--- src/rtl/sad_min_select_if.sv ---
// Bundles the SAD candidate inputs and the best-match results.
// The master modport is the candidate source and the slave modport is the selector.
interface sad_min_select_if #(
  parameter int MVW = 6
);
  logic                 start;
  logic                 sad_valid;
  logic [17:0]          sad32;
  logic [63:0]          sad16;
  logic [223:0]         sad8;
  logic                 busy;
  logic                 done;
  logic [17:0]          best32_sad;
  logic [2*MVW-1:0]     best32_mv;
  logic [63:0]          best16_sad;
  logic [8*MVW-1:0]     best16_mv;
  logic [223:0]         best8_sad;
  logic [32*MVW-1:0]    best8_mv;

  modport master (
    output start, sad_valid, sad32, sad16, sad8,
    input  busy, done, best32_sad, best32_mv, best16_sad, best16_mv,
           best8_sad, best8_mv
  );

  modport slave (
    input  start, sad_valid, sad32, sad16, sad8,
    output busy, done, best32_sad, best32_mv, best16_sad, best16_mv,
           best8_sad, best8_mv
  );
endinterface

--- src/rtl/sad_min_select.sv ---
// Tracks the minimum SAD and its motion vector for each 32/16/8 partition
// over a raster search of (2*SR)^2 candidates.
//   state  | meaning
//   IDLE   | waiting for start; best registers hold the last result
//   SEARCH | accepting candidates while sad_valid is high
//   DONE   | one-cycle done pulse; results are final
module sad_min_select #(
  parameter int SR  = 16,
  parameter int MVW = 6
) (
  input logic          clk,
  input logic          rst_n,
  sad_min_select_if.slave bus
);
  localparam int N  = (2 * SR) * (2 * SR);
  localparam int CW = $clog2(N);
  localparam int MW = 2 * MVW;

  typedef enum logic [1:0] {IDLE, SEARCH, DONE} state_t;

  state_t              state;
  logic [CW-1:0]       cnt;
  logic [17:0]         b32_sad;
  logic [MW-1:0]       b32_mv;
  logic [63:0]         b16_sad;
  logic [4*MW-1:0]     b16_mv;
  logic [223:0]        b8_sad;
  logic [16*MW-1:0]    b8_mv;

  logic                accept;
  logic                first;
  logic [MVW-1:0]      mv_x;
  logic [MVW-1:0]      mv_y;
  logic [MW-1:0]       mv;

  always_comb begin
    accept = (state == SEARCH) && bus.sad_valid;
    first  = (cnt == '0);
    mv_x   = MVW'(int'(cnt) % (2 * SR) - SR);
    mv_y   = MVW'(int'(cnt) / (2 * SR) - SR);
    mv     = {mv_y, mv_x};
  end

  always_ff @(posedge clk or negedge rst_n) begin
    if (!rst_n) begin
      state   <= IDLE;
      cnt     <= '0;
      b32_sad <= '0;
      b32_mv  <= '0;
      b16_sad <= '0;
      b16_mv  <= '0;
      b8_sad  <= '0;
      b8_mv   <= '0;
    end else begin
      case (state)
        IDLE: begin
          if (bus.start) begin
            cnt   <= '0;
            state <= SEARCH;
          end
        end
        SEARCH: begin
          if (accept) begin
            cnt <= cnt + 1'b1;
            if (cnt == CW'(N - 1)) state <= DONE;
          end
        end
        DONE:    state <= IDLE;
        default: state <= IDLE;
      endcase

      // Strict less-than keeps the earliest candidate on ties.
      if (accept) begin
        if (first || bus.sad32 < b32_sad) begin
          b32_sad <= bus.sad32;
          b32_mv  <= mv;
        end
        for (int k = 0; k < 4; k++) begin
          if (first || bus.sad16[16*k +: 16] < b16_sad[16*k +: 16]) begin
            b16_sad[16*k +: 16] <= bus.sad16[16*k +: 16];
            b16_mv[MW*k +: MW]  <= mv;
          end
        end
        for (int k = 0; k < 16; k++) begin
          if (first || bus.sad8[14*k +: 14] < b8_sad[14*k +: 14]) begin
            b8_sad[14*k +: 14] <= bus.sad8[14*k +: 14];
            b8_mv[MW*k +: MW]  <= mv;
          end
        end
      end
    end
  end

  assign bus.busy       = (state == SEARCH);
  assign bus.done       = (state == DONE);
  assign bus.best32_sad = b32_sad;
  assign bus.best32_mv  = b32_mv;
  assign bus.best16_sad = b16_sad;
  assign bus.best16_mv  = b16_mv;
  assign bus.best8_sad  = b8_sad;
  assign bus.best8_mv   = b8_mv;
endmodule

--- src/flat_wrapper.sv ---
// flat-port wrapper written by rule: the top's interface ports become plain ports
module sad_min_select_flat 
#(
  parameter int SR  = 16,
  parameter int MVW = 6
)
  (clk, rst_n, bus_start, bus_sad_valid, bus_sad32, bus_sad16, bus_sad8, bus_busy, bus_done, bus_best32_sad, bus_best32_mv, bus_best16_sad, bus_best16_mv, bus_best8_sad, bus_best8_mv);
  sad_min_select_if #(.MVW(MVW)) bus_i ();
  input logic clk;
  input logic rst_n;
  input wire logic [$bits(bus_i.start)-1:0] bus_start;
  input wire logic [$bits(bus_i.sad_valid)-1:0] bus_sad_valid;
  input wire logic [$bits(bus_i.sad32)-1:0] bus_sad32;
  input wire logic [$bits(bus_i.sad16)-1:0] bus_sad16;
  input wire logic [$bits(bus_i.sad8)-1:0] bus_sad8;
  output wire logic [$bits(bus_i.busy)-1:0] bus_busy;
  output wire logic [$bits(bus_i.done)-1:0] bus_done;
  output wire logic [$bits(bus_i.best32_sad)-1:0] bus_best32_sad;
  output wire logic [$bits(bus_i.best32_mv)-1:0] bus_best32_mv;
  output wire logic [$bits(bus_i.best16_sad)-1:0] bus_best16_sad;
  output wire logic [$bits(bus_i.best16_mv)-1:0] bus_best16_mv;
  output wire logic [$bits(bus_i.best8_sad)-1:0] bus_best8_sad;
  output wire logic [$bits(bus_i.best8_mv)-1:0] bus_best8_mv;
  assign bus_i.start = bus_start;
  assign bus_i.sad_valid = bus_sad_valid;
  assign bus_i.sad32 = bus_sad32;
  assign bus_i.sad16 = bus_sad16;
  assign bus_i.sad8 = bus_sad8;
  assign bus_busy = bus_i.busy;
  assign bus_done = bus_i.done;
  assign bus_best32_sad = bus_i.best32_sad;
  assign bus_best32_mv = bus_i.best32_mv;
  assign bus_best16_sad = bus_i.best16_sad;
  assign bus_best16_mv = bus_i.best16_mv;
  assign bus_best8_sad = bus_i.best8_sad;
  assign bus_best8_mv = bus_i.best8_mv;
  sad_min_select #(.SR(SR), .MVW(MVW)) u_core (.clk(clk), .rst_n(rst_n), .bus(bus_i));
endmodule
--- config.mk ---
export PLATFORM = asap7
export DESIGN_NAME = sad_min_select_flat
export DESIGN_NICKNAME = d
export VERILOG_FILES = /design/src/rtl/sad_min_select_if.sv /design/src/rtl/sad_min_select.sv /design/src/flat_wrapper.sv
export SDC_FILE = /design/constraint.sdc
export NUM_CORES = 1
export LEC_CHECK = 0
export BUFFER_PORTS_ARGS = -buffer_cell BUFx2_ASAP7_75t_R
export CORE_ASPECT_RATIO = 0.9
export CORE_UTILIZATION = 51
export CORNER = TC
export CTS_CLUSTER_SIZE = 12
export DETAILED_ROUTE_END_ITERATION = 10
export PLACE_DENSITY = 0.82
export RECOVER_POWER = 100
export SYNTH_ARGS = -nofsm -noshare
export SYNTH_HDL_FRONTEND = slang
export SYNTH_SLANG_ARGS = --single-unit
--- constraint.sdc ---
# times in ps, capacitances in fF
create_clock -name clk -period 305 [get_ports clk]
set_clock_uncertainty 20 [all_clocks]
set_input_delay 45.75 -clock clk [delete_from_list [all_inputs] [get_ports clk]]
set_output_delay 45.75 -clock clk [all_outputs]
set_load 3 [all_outputs]
# Word-level counts from Yosys, hierarchy flattened
# Index checks and enable logic that the tools add are counted.
[word_totals]
register_bits = 570
input_bits = 310
word_cells = 129
[classes]
add_sub_neg = 3
n_lt_le_gt_ge = 21
eq_ne = 6
mux = 7
n_reduce_logical = 48
[op_table]
columns = ["operator", "n"]
rows = [
  ["< comparator 14 bit", 16],
  ["< comparator 16 bit", 4],
  ["AND reduction 2 bit", 21],
  ["logical OR 1 bit", 21],
  ["2-to-1 mux 10 bit", 2],
  ["case mux 10 bit (2 select lines)", 1],
  ["< comparator 18 bit", 1],
  ["subtractor 5 x 5 -> 6 bit, second input constant", 2],
  ["adder 10 x 1 -> 10 bit, second input constant", 1],
  ["== test 10 bit, second input constant", 1],
  ["logical NOT 10 bit", 1],
  ["2-to-1 mux 2 bit", 3],
  ["AND reduction 3 bit", 2],
  ["!= test 2 x 1 -> 1 bit, second input constant", 2],
  ["case mux 2 bit (2 select lines)", 1],
  ["== test 2 x 1 -> 1 bit, second input constant", 1],
  ["== test 2 bit, second input constant", 1],
  ["logical NOT 2 bit", 1],
  ["!= test 2 bit, second input constant", 1],
  ["nonzero test 2 bit", 1],
  ["logical AND 1 bit", 1],
]

# Depth between registers and ports, before layout
# Gate-level depths: netlist (run 1).
[logic_depth]
ltp_word = 4
ltp_mapped = 10

# Worst setup path before layout (run 1)
# Ideal clock, no wire load.
[synth_timing]
path_kind = "register to register"
from = "register u_core.b32_sad[17] (netlist: u_core.bus.best32_sad[17])"
to = "register u_core.b32_mv[10] (netlist: u_core.bus.best32_mv[10])"
setup_ps = 20.5
arrival_time_ps = 308.1
required_time_ps = 264.5
setup_slack_ps = -43.7
stages_incl_launch_ff = 9
path_buffers = 2
synth_period_minus_slack_ps = 348.7
cell_sequence = "DFFASRHQNx1 -> XNOR2x2 -> OR5x1 -> AO21x1 -> NAND3x1 -> BUFx3 -> BUFx3 -> OR4x1 -> AND3x1"
[synth_between]
elab_chain_len = 3
[synth_rtl]
columns = ["item", "line_no", "rtl"]
rows = [
  ["start, declared", "sad_min_select.sv:23", "logic [17:0] b32_sad;"],
  ["start signal, assigned", "sad_min_select.sv:75", "b32_sad <= bus.sad32;"],
  ["< comparator 18 bit", "sad_min_select.sv:74", "if (first || bus.sad32 < b32_sad) begin"],
  ["logical OR 1 bit", "sad_min_select.sv:74", ""],
  ["AND reduction 2 bit (no line)", "--", ""],
  ["end signal, assigned", "sad_min_select.sv:76", "b32_mv <= mv;"],
  ["end, declared", "sad_min_select.sv:24", "logic [MW-1:0] b32_mv;"],
]
# Every way passes these cells.
# A chain may end at the register's enable or synchronous reset.

# Final worst setup path (run 1)
[layout_timing]
from = "register u_core.b8_sad[190] (netlist: u_core.bus.best8_sad[190])"
to = "register u_core.b8_mv[157] (netlist: u_core.bus.best8_mv[157])"
[layout_between]
elab_chain_len = 3
[layout_rtl]
columns = ["item", "line_no", "rtl"]
rows = [
  ["start, declared", "sad_min_select.sv:27", "logic [223:0] b8_sad;"],
  ["start signal, assigned by index", "sad_min_select.sv:86", "b8_sad[14*k +: 14] <= bus.sad8[14*k +: 14];"],
  ["< comparator 14 bit", "sad_min_select.sv:85", "if (first || bus.sad8[14*k +: 14] < b8_sad[14*k +: 14]) begin"],
  ["logical OR 1 bit", "sad_min_select.sv:85", ""],
  ["AND reduction 2 bit (no line)", "--", ""],
  ["end signal, assigned by index", "sad_min_select.sv:87", "b8_mv[MW*k +: MW] <= mv;"],
  ["end, declared", "sad_min_select.sv:28", "logic [16*MW-1:0] b8_mv;"],
]
# Every way passes these cells.

==> summary.txt, run 1 <==
ys async rst share = 100%
f_max = 2640 MHz
pin count of the biggest net entering global routing = 83
global-route usage over all layers = 20.7%
Max Cap Viol = 0
most common cell after layout, fill and taps aside = BUFx2
Reg-to-Reg Start = u_core.bus.best8_sad[190]
First DRT Iteration DRCs = 2218
CTS tree = built
core area = 1010 um^2
min cycle time layout = 378 ps
period utilization = 124%
Filler Cells Inserted = 3525
hold path start = bus_sad8[195]
Comb pwr share = 65.8%
Max Slew Vio Count = 82
Initial Utilization = 51.5%
register bit total from synthesis = 528
root buf cell = BUFx8
register area share after synthesis = 38.6%
Clk Latency, worst-skew pair = 108 ps
Cell Area, Synth = 519 um^2
Final Hold Viols = 0
RR Endpoint = u_core.bus.best8_mv[157]
Critical Path RT = 363 ps
CTS buffer count = 49
routability cong. = 0.640
HPWL Detailed = 12800 um
Worst-path clk slew = 16 ps
M4 WL post-DR = 4530 um
Final setup violation count = 631
DRT Pass-1 Iters = 5
Netlist cell types = 45
synthesized instance count = 3815
via count = 57800
WL M3 = 10500 um
HP Class = in -> reg
CP arrival = 436 ps
Slew HR = -15.7%
most frequent cells in the layout = 1801 x BUFx2, 552 x INVx1, 528 x DFFASRHQNx1, 528 x TIEHIx1, 511 x BUFx3
outcome = finished, violations left
hold endpoint = u_core.bus.best8_sad[195]
Die Ht = 32.3 um
pwr/cell area = 24400 nW/um^2
DIE WIDTH = 35.6 um
Final WS setup = -73.4 ps
WL per Instance = 3.27 um
M2 Routed Length = 5320 um
P_leak = 608 nW
drt via density = 8.38
Routed Antenna Nets = 0
Sw Ratio = 42.5%
Rows = 111
global-route wire length before repair = 29800 um
actual slew at the worst max-slew pin = 370 ps
Max Root-Sink Buffers = 3
multi-input combinational cell area = 272 um^2
unrepaired setup endpoints after global routing = yes
share of total power in the clock network = 10.5%
vias in the first global route = 49400
crit path max fanout = 7
IO Count = 870
layout cell share with drive strength beyond 1 = 57.3%
htree depth = 2
Die ar. = 1150 um^2
Routed WL = 22500 um
net switching power = 7.86 mW
cell depth of the worst flop-to-flop path = 7
Port Buffers = 869
hold_ws = 5.00 ps
Final Instance Area = 758 um^2
Reg power frac = 23.8%
Placement Cell Area = 652 um^2
CP endpoint kind = flip-flop
cell-internal power = 10.6 mW
average size of a mapped cell = 0.136 um^2
flop2flop setup slack = -73 ps
nets = 6923
DR DRC count = 0
failing checks = max-slew violations, negative setup slack
area delta synth->final = 46.0%
startpoint types = flip-flop
IR Drop Worst-Case VDD = 0.00891 V
ys flop type = DFFASRHQNx1
count of warnings emitted by yosys = 1
clk sinks = 528
Reg area = 200 um^2
CP Class = reg -> reg
Hold Path Depth = 5
antenna cells = 0
GRT overflow = 0
per-stage QoR:
step                      worst slack (ps)  setup TNS, ps  power, mW  util, %  instances
after floorplan                      -33.1         -13068       12.0        -       4342
after global placement               -40.4         -14165       15.0     64.8       5776
after detailed placement             -47.0         -15567       15.1     64.8       5776
after CTS                            -47.3         -17827       17.3     73.3       6755
after global routing                 -67.4         -27798       18.8     75.3       6892
final                                -73.4         -24981       18.5     75.3       6892
cell type report:
class | instances | area share, %
repair buffers | 2541 | 28.2
tie cells | 528 | 3.05
well taps | 278 | 1.07
clock buffers | 49 | 1.98
inverters | 553 | 3.19
multi-input cells | 2412 | 35.9
flip-flops and latches | 528 | 26.4
clock inverters | 3 | 0.173
cells in the mapped netlist, drive strengths merged, types with 27 or more instances:
| cell type | instances | share of area (%) |
|---|---|---|
| AND4 | 27 | 0.53 |
| OA211 | 213 | 4.8 |
| AOI221 | 34 | 1.3 |
| XOR2 | 132 | 4.1 |
| INV | 553 | 4.7 |
| DFFASRHQN | 528 | 39 |
| AO221 | 69 | 1.9 |
| AO22 | 72 | 1.8 |
| OR3 | 320 | 5.4 |
| AOI22 | 123 | 3.5 |
| NAND2 | 143 | 2.4 |
| OR2 | 50 | 0.84 |
| OR4 | 47 | 0.92 |
| AND2 | 444 | 7.5 |
| AO32 | 180 | 4.0 |
| AOI211 | 37 | 1.2 |
| BUF | 326 | 5.2 |
| OAI21 | 29 | 0.65 |
| MAJ | 32 | 0.81 |
| NOR2 | 33 | 0.59 |
| OA21 | 215 | 4.2 |
| AND3 | 72 | 1.2 |
registers in the layout (all words and copies together) (netlist names):
name and count:
u_core.bus.best8_sad 224, u_core.bus.best16_sad 64, u_core.bus.best8_mv 160, u_core.bus.best32_mv 10, u_core.cnt 10, u_core.state 2
u_core.bus.best16_mv 40, u_core.bus.best32_sad 18
worst max-delay path by stage:
| stage | from | to | slack [ps] | depth (start not counted) |
|---|---|---|---|---|
| after floorplan | u_core.cnt[3] | u_core.bus.best8_mv[173] | -33 | 10 |
| after global placement | u_core.cnt[3] | u_core.bus.best8_mv[171] | -40 | 8 |
| after detailed placement | u_core.cnt[4] | u_core.bus.best8_mv[176] | -47 | 8 |
| after CTS | u_core.cnt[9] | u_core.bus.best8_mv[168] | -47 | 8 |
| after global routing | u_core.bus.best8_sad[180] | u_core.bus.best8_mv[154] | -67 | 7 |
| final | u_core.bus.best8_sad[190] | u_core.bus.best8_mv[157] | -73 | 7 |
worst max-delay path: stages, from the launching register on:
cell and delay, ps:
DFFASRHQNx1 68, XOR2x2 34, OA211x2 39, AO221x1 40, AO221x1 41, OR3x2 51
BUFx6f 29, AOI22x1 19
power groups by stage:
stage / clock network [mW] / registers (mW) / logic, mW
2_1_floorplan: 0 / 4.32 / 7.65
3_3_place_gp: 0 / 4.28 / 10.7
3_5_place_dp: 0 / 4.30 / 10.8
4_1_cts: 1.88 / 4.27 / 11.1
5_1_grt: 1.97 / 4.42 / 12.4
6_report: 1.93 / 4.39 / 12.2
metal layers:
| metal | part of all wire (%) | vias up | global-route usage [%] |
|---|---|---|---|
| M1 | - | 18400 | - |
| M2 | 24 | 29000 | 41.1 |
| M3 | 46 | 8419 | 41.8 |
| M4 | 20 | 1781 | 9.49 |
| M5 | 8.8 | 127 | 9.53 |
| M6 | 0.46 | 32 | 0.134 |
| M7 | 0.52 | - | 0.417 |
cell families after synthesis:
group	Yosys count	synth area share, %
AO/OA/AOI/OAI	1076	26.5
XOR/XNOR	142	4.39
adder cells (fa/ha/maj)	32	0.809
buffers and inverters	879	9.83
flip-flops	528	38.6
other	1	0.00843
AND/OR/NAND/NOR	1157	19.9
repair_timing:
item | CTS | global route
setup endpoints to repair | 647 | 733
pin swaps | 47 | 172
endpoints found under the hold margin | 500 | 0
resized for setup | 48 | 190
cloned | 12 | 55
hold buffers | 907 | 0
setup buffers | 8 | 83
Note: power is estimated with default switching activity, not from simulation.
==> inputs of run 2 (changes only) <==
--- a/config.mk
+++ b/config.mk
@@ -13,6 +13,7 @@
 export DETAILED_ROUTE_END_ITERATION = 10
 export PLACE_DENSITY = 0.82
 export RECOVER_POWER = 100
+export SKIP_LAST_GASP = 1
 export SYNTH_ARGS = -nofsm -noshare
 export SYNTH_HDL_FRONTEND = slang
 export SYNTH_SLANG_ARGS = --single-unit
==> constraint.sdc (replaced) <==
# times in ps, capacitances in fF
create_clock -name clk -period 310 [get_ports clk]
set_clock_uncertainty 20 [all_clocks]
set_input_delay 46.5 -clock clk [delete_from_list [all_inputs] [get_ports clk]]
set_output_delay 46.5 -clock clk [all_outputs]
set_load 3 [all_outputs]
==> summary.txt, run 2 (synthesis gave the netlist of run 1 again) <==
outcome = finished, violations left
failing checks = negative setup slack
DR DRC count = 0 (unchanged)
root buf cell = BUFx8
IO Count = 870 (unchanged)
crit path max fanout = 9 (+2)
DRT Pass-1 Iters = 6 (+1)
CP endpoint kind = flip-flop
net switching power = 7.75 mW (-1.4%)
Final Hold Viols = 0 (unchanged)
Worst-path clk slew = 14 ps (-2 ps)
drt via density = 8.38 (about the same)
area delta synth->final = 46.1% (about the same)
Sw Ratio = 42.3% (-0.17 points)
antenna cells = 0 (unchanged)
Die Ht = 32.3 um (unchanged)
CTS tree = built
Comb pwr share = 66.1% (+0.3 points)
GRT overflow = 0 (unchanged)
pin count of the biggest net entering global routing = 80 (-3.6%)
global-route wire length before repair = 30000 um (+0.58%)
WL per Instance = 3.27 um (+0.13%)
Filler Cells Inserted = 3477 (-1.4%)
most frequent cells in the layout = 1804 x BUFx2, 552 x INVx1, 528 x DFFASRHQNx1, 528 x TIEHIx1, 487 x BUFx3
startpoint types = flip-flop
period utilization = 121% (-3.1 points)
DIE WIDTH = 35.6 um (unchanged)
Critical Path RT = 385 ps (+21 ps)
Clk Latency, worst-skew pair = 111 ps (+3 ps)
setup TNS = -22453 ps (+2528 ps)
Final WS setup = -64.9 ps (+8.50 ps)
Slew HR = 20.6% (+36 points)
vias in the first global route = 49900 (+0.86%)
CP Class = reg -> reg
nets = 6912 (-0.16%)
Setup WS pre-CTS = -40.2 ps (+6.82 ps)
routability cong. = 0.633 (-1.1%)
Routed WL = 22500 um (about the same)
clk sinks = 528 (unchanged)
Reg power frac = 23.5% (-0.3 points)
HP Class = in -> reg
CP arrival = 449 ps (+13 ps)
actual slew at the worst max-slew pin = 254 ps (-116 ps)
Rows = 111 (unchanged)
P_leak = 608 nW (about the same)
layout cell share with drive strength beyond 1 = 57.1% (-0.16 points)
share of total power in the clock network = 10.4% (about the same)
HPWL Detailed = 12800 um (+0.65%)
cell-internal power = 10.6 mW (-0.70%)
Initial Utilization = 51.5% (unchanged)
Die ar. = 1150 um^2 (unchanged)
Final Util = 75.3% (about the same)
f_max = 2670 MHz (+0.93%)
Routed Antenna Nets = 0 (unchanged)
max reg flops = 224 (unchanged)
via count = 57700 (-0.13%)
CTS buffer count = 49 (unchanged)
Final setup violation count = 588 (-6.8%)
core area = 1010 um^2 (unchanged)
Max Root-Sink Buffers = 3 (unchanged)
htree depth = 2 (unchanged)
min cycle time layout = 375 ps (-3.50 ps)
most common cell after layout, fill and taps aside = BUFx2
First DRT Iteration DRCs = 2176 (-1.9%)
unrepaired setup endpoints after global routing = yes
pwr/cell area = 24200 nW/um^2 (-1.0%)
Port Buffers = 869 (unchanged)
Max Cap Viol = 0 (unchanged)
IR Drop Worst-Case VDD = 0.00936 V (+5.1%)
global-route usage over all layers = 20.8% (+0.11 points)
Max Slew Vio Count = 0 (-100%)
run 2: cell count changes in the layout (fill, tap and decap cells not counted), moves of 6 or more:
cell	delta
BUFx12f	+11
BUFx4f	-6
AND2x4	+8
AND2x2	-8
BUFx6f	+15
BUFx3	-24
run 2: final timing paths:
path	startpoint	end	slack [ps]	depth (start not counted)
worst max-delay path	u_core.bus.best8_sad[180]	u_core.bus.best8_sad[171]	-65	7
worst min-delay path	bus_sad8[94]	u_core.bus.best8_sad[94]	7	5
worst max register to register	u_core.bus.best8_sad[180]	u_core.bus.best8_sad[171]	-65	7
worst min register to register	u_core.bus.best8_mv[87]	u_core.bus.best8_mv[87]	52	2
max in group asynchronous	rst_n	u_core.bus.best8_mv[42]	14	6
min in group asynchronous	rst_n	u_core.bus.best8_sad[117]	38	5
run 2: per-stage QoR:
step	instance area (um^2)	instances	power, mW	hold slack, ps
floorplan	551	4342	11.8	5.34
global placement	653	5787	14.8	37.1
detailed placement	653	5787	14.9	36.4
CTS	744	6803	17.2	0.0292
global route	758	6881	18.6	-0.0189
finish	758	6881	18.3	6.68
run 2: cell type report:
class / count / area [um^2] / area share, %
multi-input cells: 2410 / 272 / 35.9
repair buffers: 2532 / 214 / 28.2
flip-flops and latches: 528 / 200 / 26.4
inverters: 553 / 24.2 / 3.19
tie cells: 528 / 23.1 / 3.05
clock buffers: 49 / 15.0 / 1.98
well taps: 278 / 8.11 / 1.07
clock inverters: 3 / 1.31 / 0.173
run 2: repair_timing:
item	in CTS	in global routing
setup buffers	33	44
cloned	22	38
pin swaps	52	148
endpoints found under the hold margin	647	0
resized for setup	59	186
setup endpoints to repair	582	680
hold buffers	909	0
run 2: worst max-delay path, cell delays in order (launching register included):
cell and delay [ps]:
DFFASRHQNx1 72, XOR2x2 34, OA211x2 37, OA211x2 39, OA211x2 40, OR3x2 52
BUFx12f 29, AO32x1 36
run 2: power by group through the flow:
stage	registers, mW	clock network [mW]	logic, mW
global route	4.33	1.94	12.3
global placement	4.20	0	10.6
finish	4.31	1.90	12.1
floorplan	4.25	0	7.53
detailed placement	4.23	0	10.7
CTS	4.19	1.85	11.1
run 2: layer usage:
| metal | GRT usage, % | vias to the layer above | share of wire (%) | wire length [um] |
|---|---|---|---|---|
| M1 | - | 18400 | - | - |
| M2 | 41.0 | 28700 | 23 | 5220 |
| M3 | 42.4 | 8610 | 47 | 10500 |
| M4 | 9.38 | 1778 | 20 | 4570 |
| M5 | 9.25 | 108 | 8.7 | 1970 |
| M6 | 0.355 | 34 | 0.44 | 100 |
| M7 | 0.611 | - | 0.55 | 124 |
